$ cat src/rtl/sprite_sched_pkg.sv
// Shared types, default widths and helpers for the sprite ROM scheduler.
package sprite_sched_pkg;

  typedef enum logic {
    IDLE,
    BURST
  } state_e;

  localparam int unsigned DEF_N_REQ   = 4;
  localparam int unsigned DEF_ADDR_W  = 8;
  localparam int unsigned DEF_DATA_W  = 2;
  localparam int unsigned DEF_LEN_W   = 4;
  localparam int unsigned DEF_ROM_LAT = 1;

  // Requester id width; never narrower than one bit.
  function automatic int unsigned id_w(input int unsigned n);
    return (n > 1) ? $clog2(n) : 1;
  endfunction

endpackage

$ cat src/rtl/sprite_rom_scheduler_rr_arbiter.sv
// Combinational round-robin picker: first set request after 'last', with wrap.
module rr_arbiter
  import sprite_sched_pkg::*;
#(
  parameter int unsigned N_REQ = DEF_N_REQ,
  parameter int unsigned ID_W  = id_w(N_REQ)
) (
  input  logic [N_REQ-1:0] req,
  input  logic [ID_W-1:0]  last,
  output logic [N_REQ-1:0] grant_c,
  output logic [ID_W-1:0]  winner_c,
  output logic             any_c
);

  logic [ID_W-1:0] idx;

  always_comb begin
    grant_c  = '0;
    winner_c = '0;
    any_c    = 1'b0;
    idx      = '0;
    for (int unsigned k = 1; k <= N_REQ; k++) begin
      idx = ID_W'((32'(last) + k) % N_REQ);
      if (!any_c && req[idx]) begin
        any_c         = 1'b1;
        winner_c      = idx;
        grant_c[idx]  = 1'b1;
      end
    end
  end

endmodule

$ cat src/rtl/sprite_rom_scheduler.sv
// Shares one sprite ROM read port among N_REQ renderers with round-robin
// burst grants; returns ROM data tagged with owner id and last-beat flag.
module sprite_rom_scheduler
  import sprite_sched_pkg::*;
#(
  parameter int unsigned N_REQ   = DEF_N_REQ,
  parameter int unsigned ADDR_W  = DEF_ADDR_W,
  parameter int unsigned DATA_W  = DEF_DATA_W,
  parameter int unsigned LEN_W   = DEF_LEN_W,
  parameter int unsigned ROM_LAT = DEF_ROM_LAT,
  localparam int unsigned ID_W   = id_w(N_REQ)
) (
  input  logic                    vga_clk,
  input  logic                    reset_n,
  input  logic [N_REQ-1:0]        req,
  input  logic [N_REQ*ADDR_W-1:0] req_addr,
  input  logic [N_REQ*LEN_W-1:0]  req_len,
  output logic [N_REQ-1:0]        gnt,
  output logic                    busy,
  output logic                    rom_en,
  output logic [ADDR_W-1:0]       rom_address,
  input  logic [DATA_W-1:0]       rom_q,
  output logic                    rd_valid,
  output logic [ID_W-1:0]         rd_id,
  output logic [DATA_W-1:0]       rd_data,
  output logic                    rd_last
);

  localparam int unsigned TID_W = ROM_LAT * ID_W;

  state_e             state_q, state_d;
  logic [N_REQ-1:0]   gnt_q, gnt_d;
  logic               busy_q, busy_d;
  logic               rom_en_q, rom_en_d;
  logic [ADDR_W-1:0]  rom_address_q, rom_address_d;
  logic [LEN_W-1:0]   cnt_q, cnt_d;
  logic [ID_W-1:0]    owner_q, owner_d;
  logic [ID_W-1:0]    last_q, last_d;
  logic [ROM_LAT-1:0] tv_q, tv_d;
  logic [ROM_LAT-1:0] tlast_q, tlast_d;
  logic [TID_W-1:0]   tid_q, tid_d;

  logic [N_REQ-1:0]   arb_grant;
  logic [ID_W-1:0]    arb_winner;
  logic               arb_any;

  logic [ADDR_W-1:0]  addr_arr [N_REQ];
  logic [LEN_W-1:0]   len_arr  [N_REQ];

  for (genvar g = 0; g < N_REQ; g++) begin : g_unpack
    assign addr_arr[g] = req_addr[g*ADDR_W +: ADDR_W];
    assign len_arr[g]  = req_len[g*LEN_W +: LEN_W];
  end

  rr_arbiter #(
    .N_REQ (N_REQ),
    .ID_W  (ID_W)
  ) u_arb (
    .req      (req),
    .last     (last_q),
    .grant_c  (arb_grant),
    .winner_c (arb_winner),
    .any_c    (arb_any)
  );

  // Burst FSM plus the {valid, id, last} tag line that tracks ROM latency.
  always_comb begin
    state_d       = state_q;
    gnt_d         = '0;
    busy_d        = busy_q;
    rom_en_d      = rom_en_q;
    rom_address_d = rom_address_q;
    cnt_d         = cnt_q;
    owner_d       = owner_q;
    last_d        = last_q;
    case (state_q)
      IDLE: begin
        busy_d   = 1'b0;
        rom_en_d = 1'b0;
        if (arb_any) begin
          state_d       = BURST;
          gnt_d         = arb_grant;
          busy_d        = 1'b1;
          rom_en_d      = 1'b1;
          rom_address_d = addr_arr[arb_winner];
          cnt_d         = len_arr[arb_winner];
          owner_d       = arb_winner;
          last_d        = arb_winner;
        end
      end
      BURST: begin
        if (cnt_q != '0) begin
          rom_address_d = rom_address_q + ADDR_W'(1);
          cnt_d         = cnt_q - LEN_W'(1);
        end else begin
          state_d  = IDLE;
          busy_d   = 1'b0;
          rom_en_d = 1'b0;
        end
      end
      default: state_d = IDLE;
    endcase

    tv_d    = ROM_LAT'({tv_q, rom_en_q});
    tlast_d = ROM_LAT'({tlast_q, rom_en_q && (cnt_q == '0)});
    tid_d   = TID_W'({tid_q, (rom_en_q ? owner_q : ID_W'(0))});
  end

  always_ff @(posedge vga_clk) begin
    if (!reset_n) begin
      state_q       <= IDLE;
      gnt_q         <= '0;
      busy_q        <= 1'b0;
      rom_en_q      <= 1'b0;
      rom_address_q <= '0;
      cnt_q         <= '0;
      owner_q       <= '0;
      last_q        <= ID_W'(N_REQ - 1);
      tv_q          <= '0;
      tlast_q       <= '0;
      tid_q         <= '0;
    end else begin
      state_q       <= state_d;
      gnt_q         <= gnt_d;
      busy_q        <= busy_d;
      rom_en_q      <= rom_en_d;
      rom_address_q <= rom_address_d;
      cnt_q         <= cnt_d;
      owner_q       <= owner_d;
      last_q        <= last_d;
      tv_q          <= tv_d;
      tlast_q       <= tlast_d;
      tid_q         <= tid_d;
    end
  end

  assign gnt         = gnt_q;
  assign busy        = busy_q;
  assign rom_en      = rom_en_q;
  assign rom_address = rom_address_q;
  assign rd_valid    = tv_q[ROM_LAT-1];
  assign rd_last     = tlast_q[ROM_LAT-1];
  assign rd_id       = tid_q[TID_W-1 -: ID_W];
  assign rd_data     = rom_q;

endmodule

$ cat config.mk
export PLATFORM = asap7
export DESIGN_NAME = sprite_rom_scheduler
export DESIGN_NICKNAME = d
export VERILOG_FILES = /design/src/rtl/sprite_sched_pkg.sv /design/src/rtl/sprite_rom_scheduler_rr_arbiter.sv /design/src/rtl/sprite_rom_scheduler.sv
export SDC_FILE = /design/constraint.sdc
export NUM_CORES = 1
export LEC_CHECK = 0
export BUFFER_PORTS_ARGS = -buffer_cell BUFx2_ASAP7_75t_R
export CAP_MARGIN = 20
export CORE_UTILIZATION = 45
export CORNER = TC
export CTS_CLUSTER_DIAMETER = 25
export DETAILED_ROUTE_END_ITERATION = 8
export HOLD_SLACK_MARGIN = 5.0
export PLACE_DENSITY_LB_ADDON = 0.15
export SETUP_SLACK_MARGIN = 20.0
export SLEW_MARGIN = 10
export SYNTH_ARGS = -nofsm -noshare
export SYNTH_HDL_FRONTEND = slang
export SYNTH_HIERARCHICAL = 1
export SYNTH_MINIMUM_KEEP_SIZE = 0
export SYNTH_SLANG_ARGS = --single-unit
$ cat constraint.sdc
# times in ps, capacitances in fF
create_clock -name vga_clk -period 350 [get_ports vga_clk]
set_input_delay 35 -clock vga_clk [delete_from_list [all_inputs] [get_ports vga_clk]]
set_output_delay 35 -clock vga_clk [all_outputs]
set_load 0.5 [all_outputs]
==> flow_metrics.py <==
metrics = {
    "sta": {
        "fmax_mhz": 2960,
        "setup_violations": 0,
        "finalCritPeriodShare_pct": 96.4,
        "report.final.hold_viol_count": 0,
        "min_period_ps": 337,
        "report.final.slew_viol_count": 0,
        "max-slew-margin-rel_pct": 76.0,
        "rsz0062_at_grt": "true",
        "finClkSkew_ps": 5.68,
        "tns_ps": 0,
        "worst_pin_slew_ps": 76.9,
    },
    "placed_design": {
        "dpl_cell_area_um2": 34.6,
        "gp_congestion": 0.544,
        "dpl.hpwl_um": 479,
        "io_buffer_count": 71,
    },
    "layout": {
        "fin_nets": 398,
        "multi_input_comb_area_um2": 16.8,
        "n_antenna_cell": 0,
        "seqCellArea_um2": 7.58,
        "area.growth.synth_to_final_pct": 29.4,
        "nFillCells": 374,
        "utilization_pct": 59.4,
        "layout-drive-gt1-share_pct": 48.7,
        "finalInstanceArea_um2": 36.7,
    },
    "synthesis": {
        "synthAdderAreaFrac_pct": 0,
        "syn_inst": 260,
        "synth_xor_area_share_pct": 2.83,
        "synth.area.top_cells": "DFFHQNx1 27%, OA211x2 11%, INVx1 8.3%",
        "syn-cell-area_um2": 28.4,
        "netlist.area_leader.share_pct": 26.7,
        "seq_area_frac_synth_pct": 26.7,
        "synth_cell_types": 30,
        "async_reset_ff_share_pct": 0,
        "yosys.area_share.simple_pct": 24.8,
        "synth_compound_area_share_pct": 31.3,
        "synth_comb_area_leader": "compound AO/OA/AOI/OAI gates",
        "syn_avg_cell_area_um2": 0.109,
        "yosysWarnings": 33,
        "synth_common_cells": "54 x INVx1, 27 x OA211x2, 26 x DFFHQNx1, 26 x NAND2x1, 21 x AO21x1",
        "synth_nets": 316,
        "synth_flop_cell": "DFFHQNx1",
        "synth_most_common_cell": "INVx1",
        "synth-seq-cells": 26,
        "yosys.area.top_type": "DFFHQNx1",
    },
    "hold_path": {
        "min_path_type": "in -> reg",
    },
    "critical_path": {
        "critical_path_peak_fanout": 6,
        "crit_path_max_incr_delay_ps": 67,
        "start_kind": "flip-flop",
        "crit_type": "reg -> reg",
        "cpMaxStageDelayCell": "DFFHQNx1",
        "crit_chain": "INVx2 > BUFx6f > OAI21x1 > AO32x1 > AO21x2 > BUFx6f > NAND2x1 > OA211x2 > OR3x1 > OA211x2 > AOI211x1",
        "arrival_ps": 373,
        "end_kind": "flip-flop",
        "crit_required_ps": 386,
    },
    "grt": {
        "grt_overflow_total": 0,
        "grt_pass1_wl_mm": 1.04,
        "track_usage_pct": 8.01,
        "grt_pass1_vias": 2349,
        "grt_max_degree": 17,
    },
    "floorplan": {
        "io-pin-count": 76,
        "num_rows": 29,
        "die_x_um": 9.94,
        "start_util_pct": 45.9,
        "coreArea_um2": 61.7,
        "die-area_um2": 98.8,
        "die_h_um": 9.94,
    },
    "clocking": {
        "cts_max_level": 1,
        "root_buffer": "BUFx2",
        "cts_made_buffers": 3,
        "clock_latency_ps": 50,
        "cts.sinks": 26,
        "cts_tree": "done",
        "cts_buffer_depth": 2,
        "clk_pin_slew_ps": 41,
    },
    "detailed_routing": {
        "drc": 0,
        "drt_pass1_iterations": 3,
        "wirelength_um": 634,
        "routed_via_density": 6.08,
        "ant_nets": 0,
        "vias": 2427,
        "first_iter_violations": 43,
        "routedWlPerCell_um": 1.59,
    },
    "pwr": {
        "ir_drop_uv": 2340,
        "p_per_area_nw_per_um2": 10800,
        "cellLeakagePower_nw": 30.9,
        "p_total_uw": 396,
    },
    "status": {
        "status": "completed",
    },
    "run": {
        "drv_cap": 0,
    },
}
-- critical path, delay by kind of cell (launching register included) --
kind	cells	cell delay [ps]
simple gates	2	37
buf+inv	3	67
compound gates	6	150
flops	1	67
-- metrics by stage --
stage | instances | setup slack (ps) | hold WS (ps)
6_report | 399 | 12.6 | 23.4
5_1_grt | 399 | 2.19 | 24.5
4_1_cts | 399 | 10.6 | 20.6
3_5_place_dp | 382 | 2.88 | 56.8
3_3_place_gp | 382 | 9.66 | 56.5
2_1_floorplan | 260 | 16.9 | 44.4
-- routing by layer --
| layer | up-vias | global-route usage, % | part of all wire [%] | wire length [um] |
|---|---|---|---|---|
| M1 | 1024 | - | - | - |
| M2 | 1217 | 18.6 | 41 | 259 |
| M3 | 149 | 14.6 | 43 | 270 |
| M4 | 37 | 3.06 | 11 | 69 |
| M5 | 0 | 3.02 | 5.4 | 34 |
| M6 | 0 | 0 | 0 | 0 |
| M7 | - | 0 | 0 | 0 |
-- cell usage in the layout, fill, tap and decap left out, types with 5 or more instances in the layout --
cell / netlist / layout
BUFx2: 11 / 75
INVx1: 54 / 52
OA211x2: 27 / 27
NAND2x1: 26 / 26
DFFHQNx1: 26 / 26
AO21x1: 21 / 21
AND2x2: 16 / 16
OR3x1: 12 / 12
BUFx3: 2 / 11
OR2x2: 8 / 8
OA21x2: 7 / 7
BUFx6f: 2 / 7
AND3x1: 6 / 6
NOR2x1: 6 / 6
XNOR2x2: 5 / 5
AOI211x1: 5 / 5
-- report_power, final --
| part | switching [mW] | leakage [nW] | internal, mW | total, mW |
|---|---|---|---|---|
| Combinational | 0.0947 | 24.7 | 0.125 | 0.220 |
| Clock | 0.0256 | 0.341 | 0.0141 | 0.0397 |
| Sequential | 0.0188 | 5.85 | 0.118 | 0.137 |
-- final timing paths --
kind	from	to	slack (ps)	depth (start not counted)
worst max register to register	last_q[1]$_SDFFE_PN1P_	rom_address[2]$_SDFFE_PN0P_	13	11
worst min-delay path	reset_n	last_q[0]$_SDFFE_PN1P_	23	3
worst min register to register	owner_q[1]$_SDFFE_PN0P_	rd_id[1]$_SDFF_PN0_	55	1
worst max-delay path	last_q[1]$_SDFFE_PN1P_	rom_address[2]$_SDFFE_PN0P_	13	11
-- layout make-up --
cell class | count | share of cell area [%]
flip-flops and latches | 26 | 20.7
repair buffers | 93 | 21.3
well taps | 58 | 4.61
multi-input cells | 163 | 45.8
clock buffers | 4 | 0.914
inverters | 55 | 6.68
-- logic make-up (layout without fill, tap and decap cells) --
kind of cell / Yosys count / in the layout
compound gates: 78 / 79
simple gates: 79 / 79
flops: 26 / 26
xor+xnor: 5 / 5
buf+inv: 72 / 152
-- registers in the layout (all words and copies together), names as in the netlist --
register / flops
last_q: 2
rd_last: 1
cnt_q: 4
owner_q: 2
rom_address: 8
state_q: 1
gnt: 4
rom_en: 1
rd_valid: 1
rd_id: 2
-- repair_timing --
item,in CTS,in global routing
gates cloned,3,0
setup buffers,9,0
endpoints found under the hold margin,1,0
pin swaps,7,8
gates resized for setup,10,3
hold buffers,1,0
endpoints found under the setup margin,10,10
(Power assumes the default switching activity.)
